<file path="src/rtl/uart_tx_scheduler.sv">
// Round-robin scheduler sharing one UART transmitter; gnt/tx_start pulse one clock after req is sampled in IDLE.
// Requesters hold req until gnt; requests wait while a frame, busy timeout or inter-frame gap is in progress.
module uart_tx_scheduler #(
  parameter int NUM_REQ      = 4,
  parameter int DATA_W       = 8,
  parameter int GAP_TICKS    = 1,
  parameter int BUSY_TIMEOUT = 64,
  localparam int OWNER_W     = (NUM_REQ > 1) ? $clog2(NUM_REQ) : 1
) (
  input  logic                      clk,
  input  logic                      rst,
  input  logic [NUM_REQ-1:0]        req,
  input  logic [NUM_REQ*DATA_W-1:0] req_data,
  output logic [NUM_REQ-1:0]        gnt,
  output logic                      tx_start,
  output logic [DATA_W-1:0]         tx_data,
  input  logic                      tx_busy,
  input  logic                      tx_tick,
  output logic [OWNER_W-1:0]        owner,
  output logic                      sched_busy,
  output logic                      err_timeout
);

  localparam int CNT_MAX = (BUSY_TIMEOUT > GAP_TICKS) ? BUSY_TIMEOUT : GAP_TICKS;
  localparam int CNT_W   = $clog2(CNT_MAX + 1);

  typedef enum logic [2:0] {
    IDLE,
    START,
    WAIT_BUSY,
    WAIT_DONE,
    GAP
  } state_t;

  state_t             state;
  logic [OWNER_W-1:0] last;
  logic [CNT_W-1:0]   cnt;

  logic [OWNER_W-1:0] pick;
  logic               pick_vld;
  logic [DATA_W-1:0]  pick_data;

  // First requesting index after the last grant, wrapping, so the one just served goes to the back.
  always_comb begin
    pick     = '0;
    pick_vld = 1'b0;
    for (int i = 1; i <= NUM_REQ; i++) begin
      if (!pick_vld && req[OWNER_W'((int'(last) + i) % NUM_REQ)]) begin
        pick_vld = 1'b1;
        pick     = OWNER_W'((int'(last) + i) % NUM_REQ);
      end
    end
  end

  always_comb begin
    pick_data = '0;
    for (int i = 0; i < NUM_REQ; i++) begin
      if (pick == OWNER_W'(i)) begin
        pick_data = req_data[i*DATA_W +: DATA_W];
      end
    end
  end

  assign sched_busy = (state != IDLE);

  always_ff @(posedge clk or posedge rst) begin
    if (rst) begin
      state       <= IDLE;
      last        <= OWNER_W'(NUM_REQ - 1);
      cnt         <= '0;
      gnt         <= '0;
      tx_start    <= 1'b0;
      tx_data     <= '0;
      owner       <= '0;
      err_timeout <= 1'b0;
    end else begin
      gnt         <= '0;
      tx_start    <= 1'b0;
      err_timeout <= 1'b0;
      case (state)
        IDLE: begin
          if (pick_vld) begin
            state    <= START;
            tx_start <= 1'b1;
            gnt      <= NUM_REQ'(1) << pick;
            tx_data  <= pick_data;
            owner    <= pick;
            last     <= pick;
          end
        end
        START: begin
          state <= WAIT_BUSY;
          cnt   <= '0;
        end
        WAIT_BUSY: begin
          if (tx_busy) begin
            state <= WAIT_DONE;
          end else if (cnt == CNT_W'(BUSY_TIMEOUT - 1)) begin
            // Byte counts as consumed: drop straight back to arbitration without a gap.
            err_timeout <= 1'b1;
            state       <= IDLE;
          end else begin
            cnt <= cnt + 1'b1;
          end
        end
        WAIT_DONE: begin
          if (!tx_busy) begin
            cnt   <= '0;
            state <= (GAP_TICKS > 0) ? GAP : IDLE;
          end
        end
        GAP: begin
          if (tx_tick) begin
            if (cnt == CNT_W'(GAP_TICKS - 1)) begin
              state <= IDLE;
            end else begin
              cnt <= cnt + 1'b1;
            end
          end
        end
        default: state <= IDLE;
      endcase
    end
  end

endmodule
</file>
<file path="config.mk">
export PLATFORM = ihp-sg13g2
export DESIGN_NAME = uart_tx_scheduler
export DESIGN_NICKNAME = d
export VERILOG_FILES = /design/src/rtl/uart_tx_scheduler.sv
export SDC_FILE = /design/constraint.sdc
export NUM_CORES = 1
export LEC_CHECK = 0
export BUFFER_PORTS_ARGS = -buffer_cell sg13g2_buf_2
export CAP_MARGIN = 20
export CORE_MARGIN = 17
export CORE_UTILIZATION = 35
export DETAILED_ROUTE_END_ITERATION = 10
export GPL_ROUTABILITY_DRIVEN = 0
export PLACE_DENSITY = 0.62
export SLEW_MARGIN = 20
export SYNTH_ARGS = -nofsm -noshare
export SYNTH_HDL_FRONTEND = slang
export SYNTH_SLANG_ARGS = --single-unit
export TNS_END_PERCENT = 5
</file>
<file path="constraint.sdc">
create_clock -name clk -period 1.25 [get_ports clk]
set_input_delay 0.0625 -clock clk [delete_from_list [all_inputs] [get_ports clk]]
set_output_delay 0.0625 -clock clk [all_outputs]
set_load 0.02 [all_outputs]
</file>
<file path="ihp-sg13g2_excerpts/config.mk">
# From ihp-sg13g2/config.mk (excerpt)
# A value set with ?= is a default, which the design's own settings replace.
export DONT_USE_CELLS += \
sg13g2_lgcp_1 \
sg13g2_sighold \
sg13g2_slgcp_1 \
sg13g2_dfrbp_2
export IO_PLACER_V ?= Metal2
export IO_PLACER_H ?= Metal3
export MIN_ROUTING_LAYER    ?= Metal2
export MAX_ROUTING_LAYER    ?= Metal5
</file>
<file path="ihp-sg13g2_excerpts/tech.lef">
# From ihp-sg13g2/lef/sg13g2_tech.lef (excerpt)
LAYER Metal1
  TYPE ROUTING ;
  DIRECTION HORIZONTAL ;
  PITCH 0.42 ;
  WIDTH 0.16 ;
END Metal1
LAYER Metal2
  TYPE ROUTING ;
  DIRECTION VERTICAL ;
  PITCH 0.48 ;
  WIDTH 0.20 ;
END Metal2
LAYER Metal3
  TYPE ROUTING ;
  DIRECTION HORIZONTAL ;
  PITCH 0.42 ;
  WIDTH 0.20 ;
END Metal3
LAYER Metal4
  TYPE ROUTING ;
  DIRECTION VERTICAL ;
  PITCH 0.48 ;
  WIDTH 0.20 ;
END Metal4
LAYER Metal5
  TYPE ROUTING ;
  DIRECTION HORIZONTAL ;
  PITCH 0.42 ;
  WIDTH 0.20 ;
END Metal5
# From ihp-sg13g2/lef/sg13g2_stdcell.lef (excerpt)
SITE CoreSite
  CLASS CORE ;
  SIZE 0.48 BY 3.78 ;
END CoreSite
</file>
<file path="ihp-sg13g2_excerpts/setRC.tcl">
# From ihp-sg13g2/setRC.tcl (excerpt)
# Resistance in kohm and capacitance in pF, per um of wire. Final timing uses extracted values instead.
set_layer_rc -layer Metal2 -resistance 2.53519E-03 -capacitance 1.69121E-04
set_layer_rc -layer Metal3 -resistance 1.54329E-03 -capacitance 1.82832E-04
set_layer_rc -layer Metal4 -resistance 6.31424E-04 -capacitance 1.66454E-04
set_layer_rc -layer Metal5 -resistance 6.84051E-04 -capacitance 8.57431E-05
set_wire_rc -signal -resistance 2.07259E-03 -capacitance 1.73072E-04
set_wire_rc -clock -resistance 2.48603E-03 -capacitance 1.44812E-04
</file>
<file path="ihp-sg13g2_excerpts/cells.lib">
/* Excerpt of the cell library that the flow read, with its values unchanged. It holds, for a
   selection of cell families, the type with the most total area after synthesis of the first run.
   Some cells of the worst setup path after layout of the first run are included. Some of that
   path's arcs have their delay table, with only the index points near the path's slews and loads.
   Where several tables fit an arc's edges, the slowest sets its delay; tables that set no delay on
   this path are left out. The other tables are samples, cut to their first index points. Everything
   else is left out. */
/* ihp-sg13g2/lib/sg13g2_stdcell_typ_1p20V_25C.lib */
library (sg13g2_stdcell_typ_1p20V_25C) {
  delay_model : table_lookup;
  capacitive_load_unit (1,pf);
  leakage_power_unit : "1pW";
  time_unit : "1ns";
  voltage_unit : "1V";
  nom_temperature : 25;
  nom_voltage : 1.2;
  operating_conditions (sg13g2_stdcell_typ_1p20V_25C) {
    process : 1;
    temperature : 25;
    voltage : 1.2;
  }
  lu_table_template (TIMING_DELAY_7x7ds1) {
    variable_1 : input_net_transition;
    variable_2 : total_output_net_capacitance;
  }
  power_lut_template (passive_POWER_7x1ds1) {
    variable_1 : input_transition_time;
  }
  cell (sg13g2_a221oi_1) {
    area : 14.5152;
    cell_leakage_power : 157.856;
    pin (Y) {
      direction : "output";
      function : "!((A1*A2)+(B1*B2)+C1)";
      timing () {
        related_pin : "C1";
        timing_sense : negative_unate;
        timing_type : combinational;
        when : "(A1 * !A2 * !B1 * !B2)";
        cell_fall (TIMING_DELAY_7x7ds1) {
          index_1 ("0.0966, 0.174");
          index_2 ("0.001, 0.0234");
          values ( \
            "0.0502378, 0.123184", \
            "0.0638506, 0.158274" \
          );
        }
      }
    }
    pin (A1) {
      direction : "input";
      capacitance : 0.00296655;
      rise_capacitance : 0.00294125;
      fall_capacitance : 0.00299185;
    }
    pin (A2) {
      direction : "input";
      capacitance : 0.00300247;
      rise_capacitance : 0.00305076;
      fall_capacitance : 0.00295419;
    }
    pin (B1) {
      direction : "input";
      capacitance : 0.00292453;
      rise_capacitance : 0.00291621;
      fall_capacitance : 0.00293285;
    }
    pin (B2) {
      direction : "input";
      capacitance : 0.00302059;
      rise_capacitance : 0.00308525;
      fall_capacitance : 0.00295594;
    }
    pin (C1) {
      direction : "input";
      capacitance : 0.0028559;
      rise_capacitance : 0.00293337;
      fall_capacitance : 0.00277843;
    }
  }
  cell (sg13g2_buf_1) {
    area : 7.2576;
    pin (X) {
      direction : "output";
      function : "A";
      timing () {
        related_pin : "A";
        timing_sense : positive_unate;
        timing_type : combinational;
        cell_fall (TIMING_DELAY_7x7ds1) {
          index_1 ("0.0966, 0.174");
          index_2 ("0.001, 0.0234, 0.039, 0.0648");
          values ( \
            "0.0854813, 0.142136, 0.177085, 0.234525", \
            "0.105421, 0.163464, 0.198522, 0.256115" \
          );
        }
      }
    }
    pin (A) {
      direction : "input";
      capacitance : 0.00226339;
      rise_capacitance : 0.00229273;
      fall_capacitance : 0.00223405;
    }
  }
  cell (sg13g2_dfrbpq_1) {
    area : 48.9888;
    cell_leakage_power : 510.516;
    pin (Q) {
      direction : "output";
      function : "IQ";
      timing () {
        related_pin : "CLK";
        timing_sense : non_unate;
        timing_type : rising_edge;
        cell_fall (TIMING_DELAY_7x7ds1) {
          index_1 ("0.0186, 0.0966, 0.174");
          index_2 ("0.001, 0.0234, 0.039");
          values ( \
            "0.154285, 0.209118, 0.243731", \
            "0.191894, 0.246853, 0.281603", \
            "0.217177, 0.272107, 0.306819" \
          );
        }
      }
    }
    pin (CLK) {
      direction : "input";
      capacitance : 0.00276968;
      rise_capacitance : 0.00296935;
      fall_capacitance : 0.00253673;
      internal_power () {
        rise_power (passive_POWER_7x1ds1) {
          index_1 ("0.0186, 0.0966");
          values ( \
            "0.0110468, 0.0106605" \
          );
        }
      }
    }
    pin (D) {
      direction : "input";
      capacitance : 0.00141962;
      rise_capacitance : 0.00140953;
      fall_capacitance : 0.00142972;
    }
    pin (RESET_B) {
      direction : "input";
      capacitance : 0.00508666;
      rise_capacitance : 0.00509659;
      fall_capacitance : 0.00507838;
    }
    ff (IQ,IQN) {
      clear : "RESET_B'";
      clocked_on : "CLK";
      next_state : "D";
    }
  }
  cell (sg13g2_mux2_1) {
    area : 18.144;
    cell_leakage_power : 246.339;
    pin (X) {
      direction : "output";
      function : "(!S*A0)+(S*A1)";
      timing () {
        related_pin : "A1";
        timing_sense : positive_unate;
        timing_type : combinational;
        cell_fall (TIMING_DELAY_7x7ds1) {
          index_1 ("0.0186, 0.0966, 0.174");
          index_2 ("0.001, 0.0234, 0.039");
          values ( \
            "0.0969935, 0.171768, 0.209285", \
            "0.128675, 0.204437, 0.242149", \
            "0.152699, 0.230586, 0.268573" \
          );
        }
      }
    }
    pin (A0) {
      direction : "input";
      capacitance : 0.00278055;
      rise_capacitance : 0.00282301;
      fall_capacitance : 0.00273808;
    }
    pin (A1) {
      direction : "input";
      capacitance : 0.00288461;
      rise_capacitance : 0.0029269;
      fall_capacitance : 0.00284232;
    }
    pin (S) {
      direction : "input";
      capacitance : 0.00505031;
      rise_capacitance : 0.00509659;
      fall_capacitance : 0.00500403;
    }
  }
  cell (sg13g2_nor2_1) {
    area : 7.2576;
    cell_leakage_power : 82.9235;
    pin (Y) {
      direction : "output";
      function : "!(A+B)";
    }
    pin (A) {
      direction : "input";
      capacitance : 0.00304068;
      rise_capacitance : 0.00301218;
      fall_capacitance : 0.00306918;
    }
    pin (B) {
      direction : "input";
      capacitance : 0.00291906;
      rise_capacitance : 0.00299277;
      fall_capacitance : 0.00284534;
    }
  }
  cell (sg13g2_nor4_1) {
    area : 10.8864;
    pin (Y) {
      direction : "output";
      function : "!(A+B+C+D)";
      timing () {
        related_pin : "B";
        timing_sense : negative_unate;
        timing_type : combinational;
        cell_rise (TIMING_DELAY_7x7ds1) {
          index_1 ("0.0186, 0.0966, 0.174, 0.3294");
          index_2 ("0.001, 0.0234, 0.039");
          values ( \
            "0.110973, 0.377816, 0.561058", \
            "0.136035, 0.404107, 0.587948", \
            "0.152795, 0.425111, 0.609337", \
            "0.176436, 0.465207, 0.650311" \
          );
        }
      }
    }
    pin (A) {
      direction : "input";
      capacitance : 0.00298675;
      rise_capacitance : 0.0029524;
      fall_capacitance : 0.00302109;
    }
    pin (B) {
      direction : "input";
      capacitance : 0.003003;
      rise_capacitance : 0.00299387;
      fall_capacitance : 0.00301212;
    }
    pin (C) {
      direction : "input";
      capacitance : 0.00297233;
      rise_capacitance : 0.00298617;
      fall_capacitance : 0.00295848;
    }
    pin (D) {
      direction : "input";
      capacitance : 0.00283259;
      rise_capacitance : 0.00292446;
      fall_capacitance : 0.00274073;
    }
  }
  cell (sg13g2_or4_1) {
    area : 14.5152;
    pin (X) {
      direction : "output";
      function : "(A+B+C+D)";
      timing () {
        related_pin : "C";
        timing_sense : positive_unate;
        timing_type : combinational;
        cell_fall (TIMING_DELAY_7x7ds1) {
          index_1 ("0.0966, 0.174, 0.3294");
          index_2 ("0.0234, 0.039");
          values ( \
            "0.279143, 0.320768", \
            "0.301363, 0.343039", \
            "0.338341, 0.380683" \
          );
        }
      }
    }
    pin (A) {
      direction : "input";
      capacitance : 0.00258785;
      rise_capacitance : 0.00260102;
      fall_capacitance : 0.00257468;
    }
    pin (B) {
      direction : "input";
      capacitance : 0.00249715;
      rise_capacitance : 0.00253225;
      fall_capacitance : 0.00246206;
    }
    pin (C) {
      direction : "input";
      capacitance : 0.00246439;
      rise_capacitance : 0.00251537;
      fall_capacitance : 0.00241342;
    }
    pin (D) {
      direction : "input";
      capacitance : 0.00238229;
      rise_capacitance : 0.00248657;
      fall_capacitance : 0.00227801;
    }
  }
}
</file>
# ---- After elaboration in Yosys (flattened, before gate mapping)
# Index checks and enable logic that the tools add are counted.
dict set report word_totals {
  register_bits 28
  in_bits 40
  elab_cells 92
}
dict set report classes {
  n_addsub 5
  n_lt_le_gt_ge 4
  n_eq_ne 16
  n_shift 1
  n_mux 44
  reduce_logical 14
}
# cell count
set ops {}
lappend ops {{$mux 7} 5}
lappend ops {{$mux 8} 4}
lappend ops {{$pmux 7 s4} 1}
lappend ops {{$mux 3} 6}
lappend ops {{$mux 1} 17}
lappend ops {{$lt 2x4->1 const B} 4}
lappend ops {{$pmux 3 s5} 1}
lappend ops {{$ne 2x2->1 const B} 7}
lappend ops {{$bmux 1 s2} 4}
lappend ops {{$mux 2} 4}
lappend ops {{$mux 4} 2}
lappend ops {{$add 7x1->7 const B} 1}
lappend ops {{$eq 7x6->1 const B} 1}
lappend ops {{$logic_not 7->1} 1}
lappend ops {{$eq 3x2->1 const B} 2}
lappend ops {{$reduce_and 6->1} 1}
lappend ops {{$reduce_and 5->1} 1}
lappend ops {{$add 2x1->2 const B} 2}
lappend ops {{$add 2x2->2 const B} 2}
lappend ops {{$eq 2x2->1 const B} 2}
lappend ops {{$reduce_bool 4->1} 1}
lappend ops {{$shl 1x2->4 const A} 1}
lappend ops {{$eq 3x1->1 const B} 1}
lappend ops {{$eq 3x3->1 const B} 1}
lappend ops {{8 further kinds} 12}

# ---- Logic depth before layout (Yosys ltp)
# Gate-level depths: netlist of the first run.
dict set report logic_depth {
  word_depth 19
  ltp_mapped 8
}

# ---- Worst setup path before layout of the first run
# No wires, ideal clock.
dict set report synth_path {
  path_kind {flip-flop to flip-flop}
  startpoint {register last[1]}
  endpoint {register tx_data[0]}
  setup_ps 119
  arrival_time_ps 1010
  t_required_ps 1131
  setup_slack_ps 121
  path_stages_with_launch 9
  n_path_buf 3
  period_less_slack_ps 1129
  cell_sequence {dfrbpq_1 nand3b_1 and3_1 buf_2 or2_1 buf_2 buf_4 a221oi_1 mux2_1}
}
dict set report synth_between {
  elab_chain_len 19
  word_cells_on_any_way 39
  cone_classes {add/sub: 4; eq/ne: 3; mux: 24; reduce/logical: 8}
}
# item line_no
set synth_lines {}
lappend synth_lines {{start: declaration} 36} ;# logic [OWNER_W-1:0] last;
lappend synth_lines {{start signal: assignment} 69} ;# last <= OWNER_W'(NUM_REQ - 1);
lappend synth_lines {{start signal: assignment} 88} ;# last <= pick;
lappend synth_lines {{$add 2x1->2} {48, 50}}
lappend synth_lines {{$bmux 1 s2} 48} ;# if (!pick_vld && req[OWNER_W'((int'(last) + i) % NUM_REQ)]) begin
lappend synth_lines {{$mux 1 (not written as such) (2 in series)} 48}
lappend synth_lines {{$mux 1} 48}
lappend synth_lines {{$logic_not 1->1} 48}
lappend synth_lines {{$logic_and 1x1->1} 48}
lappend synth_lines {{$mux 1} 48}
lappend synth_lines {{$logic_not 1->1} 48}
lappend synth_lines {{$logic_and 1x1->1} 48}
lappend synth_lines {{$mux 1} 48}
lappend synth_lines {{$logic_not 1->1} 48}
lappend synth_lines {{$logic_and 1x1->1} 48}
lappend synth_lines {{$mux 2} 48}
lappend synth_lines {{$logic_not 2->1} 58} ;# if (pick == OWNER_W'(i)) begin
lappend synth_lines {{$mux 8 (4 in series)} 58}
lappend synth_lines {{end signal: assignment} 86} ;# tx_data <= pick_data;
lappend synth_lines {{end: declaration} 16} ;# output logic [DATA_W-1:0] tx_data,
# Parallel ways exist; a longest one is shown, timed or not. The select of a mux whose other input is x is not followed.
# A chain may end at the register's enable or synchronous reset.

# ---- Worst setup path after layout of the first run
dict set report layout_path {
  startpoint {register state[2]}
  endpoint {register tx_data[2]}
}
dict set report layout_between {
  elab_chain_len 2
}
# item line_no
set layout_lines {}
lappend layout_lines {{start: declaration} 35} ;# state_t state;
lappend layout_lines {{start signal: assignment} 109} ;# state <= (GAP_TICKS > 0) ? GAP : IDLE;
lappend layout_lines {{$logic_not 3->1} 80} ;# case (state)
lappend layout_lines {{$reduce_and 2->1 (no source line)} --}
# No other way between the ends.

# ---- Use of the excerpt's cells after synthesis of the first run
# lib_cell count area_um2
set synth_cells_by_type {}
lappend synth_cells_by_type {dfrbpq_1 28 1371.7}
lappend synth_cells_by_type {mux2_1 17 308.4}
lappend synth_cells_by_type {a221oi_1 9 130.6}
lappend synth_cells_by_type {nor2_1 18 130.6}
lappend synth_cells_by_type {nor4_1 10 108.9}
lappend synth_cells_by_type {or4_1 2 29.0}
lappend synth_cells_by_type {buf_1 1 7.3}
lappend synth_cells_by_type {{types not in the excerpt (20)} 98 887.1}
lappend synth_cells_by_type {{all cells} 183 2973.7}

# ---- Slew, load and delay along the final worst setup path of the first run
# Loads are pin plus wire capacitance. Wire resistance can move a delay away from a plain table lookup.
dict set report layout_launch {
  path_kind {flip-flop to flip-flop}
  launch_clk_at_ns 0.1953
}
# lib_cell arc edge_in_out input_wire_delay_ns input_slew_ns fanout load_pF cell_delay_ns out_arrival_ns
set layout_arcs {}
lappend layout_arcs {dfrbpq_1 CLK->Q rise->fall 0.0000 0.0521 7 0.0304 0.2406 0.4359}
lappend layout_arcs {or4_1 C->X fall->fall 0.0002 0.0985 6 0.0279 0.2914 0.7276}
lappend layout_arcs {buf_1 A->X fall->fall 0.0006 0.1170 8 0.0301 0.1627 0.8908}
lappend layout_arcs {nor4_1 B->Y fall->rise 0.0002 0.0996 1 0.0041 0.1741 1.0651}
lappend layout_arcs {a221oi_1 C1->Y rise->fall 0.0000 0.1318 1 0.0042 0.0682 1.1333}
lappend layout_arcs {mux2_1 A1->X fall->fall 0.0000 0.0827 1 0.0018 0.1256 1.2590}
dict set report layout_path_end {
  arrival_time_ns 1.2590
  t_required_ns 1.3350
  setup_slack_ns 0.0760
}

==> results of run 1 <==
[kinds of logic after synthesis]
group	after synthesis
buffers and inverters	30
DFF	28
and+or+nand+nor	72
xor gates and xnor gates	1
AOI/OAI and AO/OA	34
muxes	18
[synthesized netlist by cell type (6+ instances only)]
master and instances:
buf_2 6, a221oi_1 9, nor3_1 8, dfrbpq_1 28
and2_1 6, inv_1 20, nor2_1 18, a21oi_1 9
o21ai_1 8, mux2_1 17, nor4_1 10, nand2b_1 7
[sequential cells by signal, indices dropped and copies added, names as in the netlist]
name and cells:
owner 2, gnt 4, err_timeout 1, cnt 7, tx_data 8, tx_start 1
last 2, state 3
[power by group]
group / internal, mW / switching [mW] / total (mW)
clock network: 0.148 / 0.187 / 0.336
registers: 1.70 / 0.149 / 1.85
logic: 0.819 / 0.867 / 1.69
[stage by stage]
step | setup TNS (ps) | util [%]
finish | 0 | 46.8
CTS | 0 | 46.6
global route | -49.3 | 46.8
detailed placement | 0 | 45.7
global placement | 0 | 45.7
floorplan | 0 | -
[layout make-up]
class	instances	area, sq um	share of cell area [%]
timing repair buffer	90	778	20.9
inverter	20	109	2.92
multi-input combinational	125	1400	37.5
sequential	28	1370	36.8
clock buffer	5	72.6	1.94
[final timing paths]
check	end	slack, ps	cells past startpoint
worst max-delay path	tx_data[2]	80	5
worst min-delay path	err_timeout	20	2
worst max register to register	tx_data[2]	80	5
worst min register to register	owner[0]	310	2
max in group asynchronous	owner[0]	790	3
min in group asynchronous	cnt[6]	180	2
[per-layer routing]
metal   vias to the layer above  share of wire, %
Metal3                       11                45
Metal4                        0              0.86
Metal1                      835                 -
Metal5                        -                 0
Metal2                      643                55
[worst reg2reg max path, stage delays in order (launching register included)]
cell and delay (ps):
dfrbpq_1 240, or4_1 290, buf_1 160, nor4_1 170
a221oi_1 70, mux2_1 130
==> run_results.csv, run 1 <==
group,metric,value,unit
routing,drc_errors,0,
synth,yosys.area_share.simple,22.3,%
die,tapCellCount,0,
synth,ys_ff_latch,28,
synth,synthXorXnorAreaFrac,0.488,%
clock_network,cts.clk_slew.worst_paths,50,ps
finish,final_common_cell,"buf_2",
hold_path,min-delay-start,"tx_busy",
clock_network,tritoncts,"done",
clock_network,cts_setup_buffers,0,
critical_path,critPathLaunch,"state[2]",
sta,min_period,1170,ps
global_route,grt.metal2_usage,14.0,%
routing,wire_per_inst,23.5,microns
synth,synth_comb_area_leader,"simple AND/OR/NAND/NOR gates",
sta,slew_headroom,90.4,%
critical_path,path_delay_family,"simple AND/OR/NAND/NOR gates",
global_route,gr-total-overflow,0,
placement,place_area,0.00364,sq mm
finish,final_cell_mix,"buf_2 (60), buf_1 (29), dfrbpq_1 (27), inv_1 (20), nor2_1 (18)",
clock_network,cts-root-buf,"buf_4",
finish,area_growth,25.5,%
critical_path,worstPathCellList,"or4_1, buf_1, nor4_1, a221oi_1, mux2_1",
clock_network,ctsResizeCount,0,
critical_path,crit_path_top_delay_cell,"or4_1",
sta,setup_viol,0,
synth,synthMuxAreaShare,11.0,%
critical_path,r2r_start,"state[2]",
sta,drv_fanout,0,
pwr,power_leakage,282,nW
pwr,peakVddDrop,11.1,mV
synth,synth.avg_cell_area,16.3,sq um
placement,io_buffers,56,
finish,drive_gt1_share,26.5,%
global_route,antenna_found_initial,0,
clock_network,htreeDepth,2,
synth,yosys_warnings,1,
routing,drt-total-wl,6.30,mm
global_route,busiest_layer,"Metal2",
synth,synthCells,183,
critical_path,cp_max_fo,8,
critical_path,crit_arrival,1260,ps
routing,num_vias,1489,
sta,slew_violations,0,
sta,period_share,93.9,%
critical_path,max_stage_delay,290,ps
clock_network,cts_hold_repair.buffers,0,
global_route,grt_pass1_vias,1646,
finish,n_antenna_cell,0,
pwr,power.density,1040,mW/mm^2
placement,dpl.cell_count,263,
die,start_util,37.3,%
critical_path,worstSetupPathType,"flip-flop to flip-flop",
critical_path,critPathCaptureType,"flip-flop",
finish,nNetsFinal,310,
critical_path,start_kind,"flip-flop",
global_route,grtUsageTotal,5.65,%
clock_network,cts_sinks,28,
critical_path,cp.required,1340,ps
sta,hold_viol,0,
hold_path,hold_class,"primary input to flip-flop",
global_route,grt_pass1_wl,10.0,mm
die,die_w,126,microns
synth,synth_top_cell_area_share,46.1,%
synth,synth_top_flop_cell,"dfrbpq_1",
global_route,metal3_usage,9.14,%
die,rows,23,
finish,fillCellCount,488,
status,status,"complete, no violations",
routing,vias_per_cell,5.56,
finish,postLayoutCellArea,0.00373,sq mm
clock_network,clk_latency,200,ps
routing,drt_first_pass_iters,4,
synth,synth_area_leaders,"dfrbpq_1 (46%), mux2_1 (10%), a221oi_1 (4.4%), nor2_1 (4.4%), inv_1 (3.7%)",
routing,wl_metal4,54,microns
placement,dp_slack,57.4,ps
synth,synthesis.nets,223,
synth,netlist_area,0.00297,sq mm
sta,rsz0062_at_grt,"true",
critical_path,worst-path-buf-inv,1,
routing,routed-wl-metal3,2.81,mm
sta,whs,20.7,ps
die,dieArea,0.0159,sq mm
pwr,finalPower,3.87,mW
routing,drtIter0Drc,57,
clock_network,cts_buffers,5,
job,maxCapViolations,0,
sta,skew,4.62,ps
synth,synth-compound-area-share,12.8,%
sta,setup_slack,76.0,ps
synth,synth_top_cell_by_area,"dfrbpq_1",
clock_network,clockBufferDepth,2,
finish,instances_no_fill,268,
die,core,0.00797,sq mm
synth,yosysSeqAreaShare,46.1,%
placement,post-dp-hpwl,5.10,mm
die,io_pins,57,
global_route,grt_max_degree,9,
routing,drt-metal2-wl,3.44,mm
die,die_h,126,microns
global_route,grt_util_metal4,0,%
synth,synth.distinct_cells,27,
sta,tightest_slew,241,ps
sta,fmaxAchievable,852,MHz
routing,antenna_left,0,
No activity file was read; power rests on OpenSTA's default activity.
==> run 2: changes to the inputs <==
--- a/config.mk
+++ b/config.mk
@@ -7,6 +7,7 @@
 export LEC_CHECK = 0
 export BUFFER_PORTS_ARGS = -buffer_cell sg13g2_buf_2
 export CAP_MARGIN = 20
+export CORE_ASPECT_RATIO = 0.75
 export CORE_MARGIN = 17
 export CORE_UTILIZATION = 35
 export DETAILED_ROUTE_END_ITERATION = 10
==> run_results.csv, run 2 (synthesis results as in run 1) <==
group,metric,value,unit
finish,area_growth,27.5,%
sta,hold_viol,0,
clock_network,cts_sinks,28,
global_route,gr-total-overflow,0,
finish,layout_top_registers,"tx_data: 8 flops, cnt: 7 flops, gnt: 4 flops",
global_route,grt_pass1_wl,10.1,mm
placement,post-dp-hpwl,5.35,mm
placement,io_buffers,56,
pwr,finalPower,3.94,mW
finish,instances_no_fill,274,
job,maxCapViolations,0,
routing,drt-total-wl,6.47,mm
die,tapCellCount,0,
critical_path,cp.required,1330,ps
sta,setup_viol,0,
critical_path,start_kind,"flip-flop",
routing,routed-wl-metal3,2.78,mm
die,die_w,140,microns
sta,period_share,96.9,%
sta,fmaxAchievable,826,MHz
finish,largest_reg_flops,8,
pwr,peakVddDrop,5.35,mV
die,dieArea,0.0160,sq mm
global_route,antenna_found_initial,0,
global_route,grtUsageTotal,5.70,%
placement,dp_slack,8.04,ps
finish,drive_gt1_share,27.0,%
sta,min_period,1210,ps
die,die_h,114,microns
routing,drtIter0Drc,86,
sta,setup_slack,38.6,ps
routing,num_vias,1504,
critical_path,worstSetupPathType,"flip-flop to flip-flop",
routing,drt-metal2-wl,3.67,mm
clock_network,cts-root-buf,"buf_4",
sta,rsz0062_at_grt,"true",
routing,drt_first_pass_iters,4,
clock_network,cts.clk_slew.worst_paths,50,ps
clock_network,cts_hold_repair.buffers,0,
sta,tightest_slew,243,ps
sta,skew,7.11,ps
sta,drv_fanout,0,
finish,nNetsFinal,316,
clock_network,htreeDepth,2,
sta,slew_violations,0,
finish,final_common_cell,"buf_2",
die,start_util,37.1,%
hold_path,hold_class,"primary input to flip-flop",
placement,dpl.cell_count,261,
pwr,power.density,1040,mW/mm^2
die,rows,20,
global_route,grt_pass1_vias,1638,
clock_network,clk_latency,190,ps
sta,slew_headroom,90.3,%
global_route,grt_max_degree,9,
pwr,power_leakage,278,nW
critical_path,crit_arrival,1290,ps
routing,antenna_left,0,
critical_path,cp_max_fo,7,
routing,vias_per_cell,5.49,
routing,drc_errors,0,
die,io_pins,57,
clock_network,tritoncts,"done",
finish,final_cell_mix,"buf_2 (60), buf_1 (34), dfrbpq_1 (27), inv_1 (20), mux2_1 (17)",
die,core,0.00802,sq mm
clock_network,clockBufferDepth,2,
routing,wl_metal4,26,microns
finish,n_antenna_cell,0,
status,status,"complete, no violations",
clock_network,cts_buffers,5,
critical_path,critPathCaptureType,"flip-flop",
routing,wire_per_inst,23.6,microns
finish,top_register,"tx_data",
run 2: cell count changes in the layout (fill, tap and decap cells not counted), sizes merged:
| cell | previous run | this run |
|---|---|---|
| buf | 95 | 101 |
run 2: area by class of cell:
| type | instances | area (sq um) |
|---|---|---|
| flip-flops and latches | 28 | 1370 |
| multi-input cells | 125 | 1400 |
| repair buffers | 96 | 838 |
| fillers | 512 | 4230 |
| clock buffers | 5 | 72.6 |
| inverters | 20 | 109 |
run 2: worst paths after layout:
check                           slack (ps)  cells past startpoint      from           to
worst max register to register          40                      6   last[1]   tx_data[1]
worst min-delay path                    40                      2   tx_busy  err_timeout
min in group asynchronous              190                      2       rst     tx_start
max in group asynchronous              770                      3       rst     owner[1]
worst max-delay path                    40                      6   last[1]   tx_data[1]
worst min register to register         310                      1  owner[1]     owner[1]
run 2: stage by stage:
step	TNS [ps]	util (%)	area [sq um]	hold WS (ps)
after CTS	0	46.0	3690	38.3
after detailed placement	0	45.1	3620	245
final	0	47.3	3790	41.4
after floorplan	0	-	2970	118
after global placement	0	45.1	3620	246
after global routing	-110	47.3	3790	40.1
run 2: routing by layer:
metal   GRT usage [%]  part of all wire, %
Metal2           14.5                   57
Metal3           9.03                   43
Metal4              0                 0.40
Metal5              0                    0
run 2: worst max-delay path: stages (launching register included):
cell and delay (ps):
dfrbpq_2 200, nand2b_1 100, o21ai_1 220, or2_1 190, buf_8 110, mux2_1 170, mux2_1 120
run 2: timing repair:
| item | 4_1_cts | 5_1_grt |
|---|---|---|
| gates resized for setup | 0 | 10 |
| pin swaps | 1 | 5 |
| setup buffers | 0 | 8 |
| endpoints found under the setup margin | 1 | 12 |
run 2: power by group:
part / switching, mW / internal (mW) / total, mW
Sequential: 0.125 / 1.70 / 1.82
Combinational: 0.929 / 0.857 / 1.79
Clock: 0.178 / 0.148 / 0.326
==> run 3: changes to the inputs <==
--- a/config.mk
+++ b/config.mk
@@ -8,7 +8,7 @@
 export BUFFER_PORTS_ARGS = -buffer_cell sg13g2_buf_2
 export CAP_MARGIN = 20
 export CORE_ASPECT_RATIO = 0.75
-export CORE_MARGIN = 17
+export CORE_MARGIN = 20
 export CORE_UTILIZATION = 35
 export DETAILED_ROUTE_END_ITERATION = 10
 export GPL_ROUTABILITY_DRIVEN = 0
==> constraint.sdc (replaced) <==
create_clock -name clk -period 1.2 [get_ports clk]
set_input_delay 0.06 -clock clk [delete_from_list [all_inputs] [get_ports clk]]
set_output_delay 0.06 -clock clk [all_outputs]
set_load 0.02 [all_outputs]
==> run_results.csv, run 3 (synthesis results as in run 1) <==
group,metric,value,unit
routing,vias_per_cell,5.70,
critical_path,r2r_start,"last[1]",
finish,largest_reg_flops,8,
critical_path,cp.required,1270,ps
pwr,peakVddDrop,7.62,mV
global_route,grt_max_degree,9,
finish,postLayoutCellArea,0.00386,sq mm
routing,drt-total-wl,6.84,mm
die,io_pins,57,
pwr,power_leakage,278,nW
die,start_util,37.1,%
critical_path,critPathLaunch,"last[1]",
die,rows,20,
routing,num_vias,1562,
critical_path,crit_arrival,1260,ps
critical_path,crit_end,"tx_data[4]",
placement,io_buffers,56,
sta,rsz0062_at_grt,"true",
clock_network,clockBufferDepth,2,
routing,drtIter0Drc,46,
finish,top_register,"tx_data",
sta,hold_viol,0,
critical_path,critPathCaptureType,"flip-flop",
sta,setup_slack,5.94,ps
finish,final_common_cell,"buf_2",
finish,layout_top_registers,"tx_data: 8 flops, cnt: 7 flops, gnt: 4 flops",
sta,period_share,99.5,%
global_route,grt_util_metal4,0,%
global_route,busiest_layer,"Metal2",
sta,skew,1.78,ps
routing,drc_errors,0,
sta,drv_fanout,0,
clock_network,cts.clk_slew.worst_paths,50,ps
critical_path,cp_max_fo,5,
die,die_h,120,microns
die,die_w,146,microns
job,maxCapViolations,0,
critical_path,reg2regPathDepth,6,
placement,dp_slack,-46.2,ps
sta,setup_viol,0,
finish,drive_gt1_share,28.8,%
status,status,"complete, no violations",
global_route,antenna_found_initial,0,
routing,drt_first_pass_iters,4,
hold_path,hold_class,"primary input to flip-flop",
critical_path,reg2reg_setup_slack,6,ps
placement,place_area,0.00373,sq mm
global_route,gr-total-overflow,0,
global_route,grtUsageTotal,5.41,%
clock_network,cts_buffers,5,
global_route,grt_pass1_wl,10.6,mm
routing,antenna_left,0,
finish,n_antenna_cell,0,
critical_path,worstSetupPathType,"flip-flop to flip-flop",
sta,fmaxAchievable,837,MHz
global_route,grt_pass1_vias,1738,
pwr,power.density,1090,mW/mm^2
clock_network,cts-root-buf,"buf_4",
clock_network,htreeDepth,2,
clock_network,tritoncts,"done",
critical_path,r2r-end,"tx_data[4]",
placement,post-dp-hpwl,5.70,mm
die,core,0.00802,sq mm
routing,wire_per_inst,25.0,microns
clock_network,cts_sinks,28,
finish,area_growth,29.9,%
sta,slew_headroom,90.8,%
die,tapCellCount,0,
sta,min_period,1190,ps
pwr,finalPower,4.22,mW
die,dieArea,0.0175,sq mm
global_route,grt.metal2_usage,13.9,%
clock_network,clk_latency,190,ps
sta,slew_violations,0,
sta,whs,40.1,ps
finish,final_cell_mix,"buf_2 (58), buf_1 (31), dfrbpq_1 (26), inv_1 (20), nor2_1 (18)",
sta,tightest_slew,232,ps
finish,fillCellCount,492,
global_route,metal3_usage,8.51,%
finish,nNetsFinal,316,
finish,final_core_util,48.2,%
critical_path,start_kind,"flip-flop",
## run 3: per-stage QoR
step	TNS, ps	cells
after floorplan	0	183
final	0	274
after CTS	-2.11	274
after global placement	-72.8	267
after detailed placement	-199	267
after global routing	-304	274
## run 3: worst min-delay path by stage
stage / cells past startpoint / start / end
detailed placement: 2 / tx_busy / err_timeout
global route: 2 / tx_busy / err_timeout
floorplan: 1 / tx_busy / err_timeout
global placement: 2 / tx_busy / err_timeout
finish: 2 / tx_busy / err_timeout
CTS: 2 / tx_busy / err_timeout
## run 3: final cells by class
type | count | area, sq um | area share [%]
Multi-Input combinational cell | 125 | 1420 | 36.7
Sequential cell | 28 | 1380 | 35.6
Timing Repair Buffer | 96 | 889 | 23.0
Inverter | 20 | 109 | 2.82
Clock buffer | 5 | 72.6 | 1.88
## run 3: routing by layer
layer / routed length, microns / vias to the layer above / share of wire [%]
Metal1: - / 849 / -
Metal2: 3810 / 698 / 56
Metal3: 2920 / 15 / 43
Metal4: 107 / 0 / 1.6
Metal5: 0 / - / 0
## run 3: where the power goes
group,switching [mW],total (mW),internal [mW]
Sequential,0.151,1.92,1.77
Combinational,0.981,1.97,0.985
Clock,0.181,0.335,0.154
Total,1.31,4.22,2.91
## run 3: critical path, cell delays in order (launching register included)
cell      delay [ps]
dfrbpq_2         210
nand2b_2         120
a21o_1           120
a221oi_1         230
nand2_1          130
buf_4            120
mux2_1           150
## run 3: what timing repair did
action,CTS,global route
setup buffers,2,0
hold buffers,0,0
resized for setup,1,10
setup endpoints to repair,9,16
pin swaps,3,1
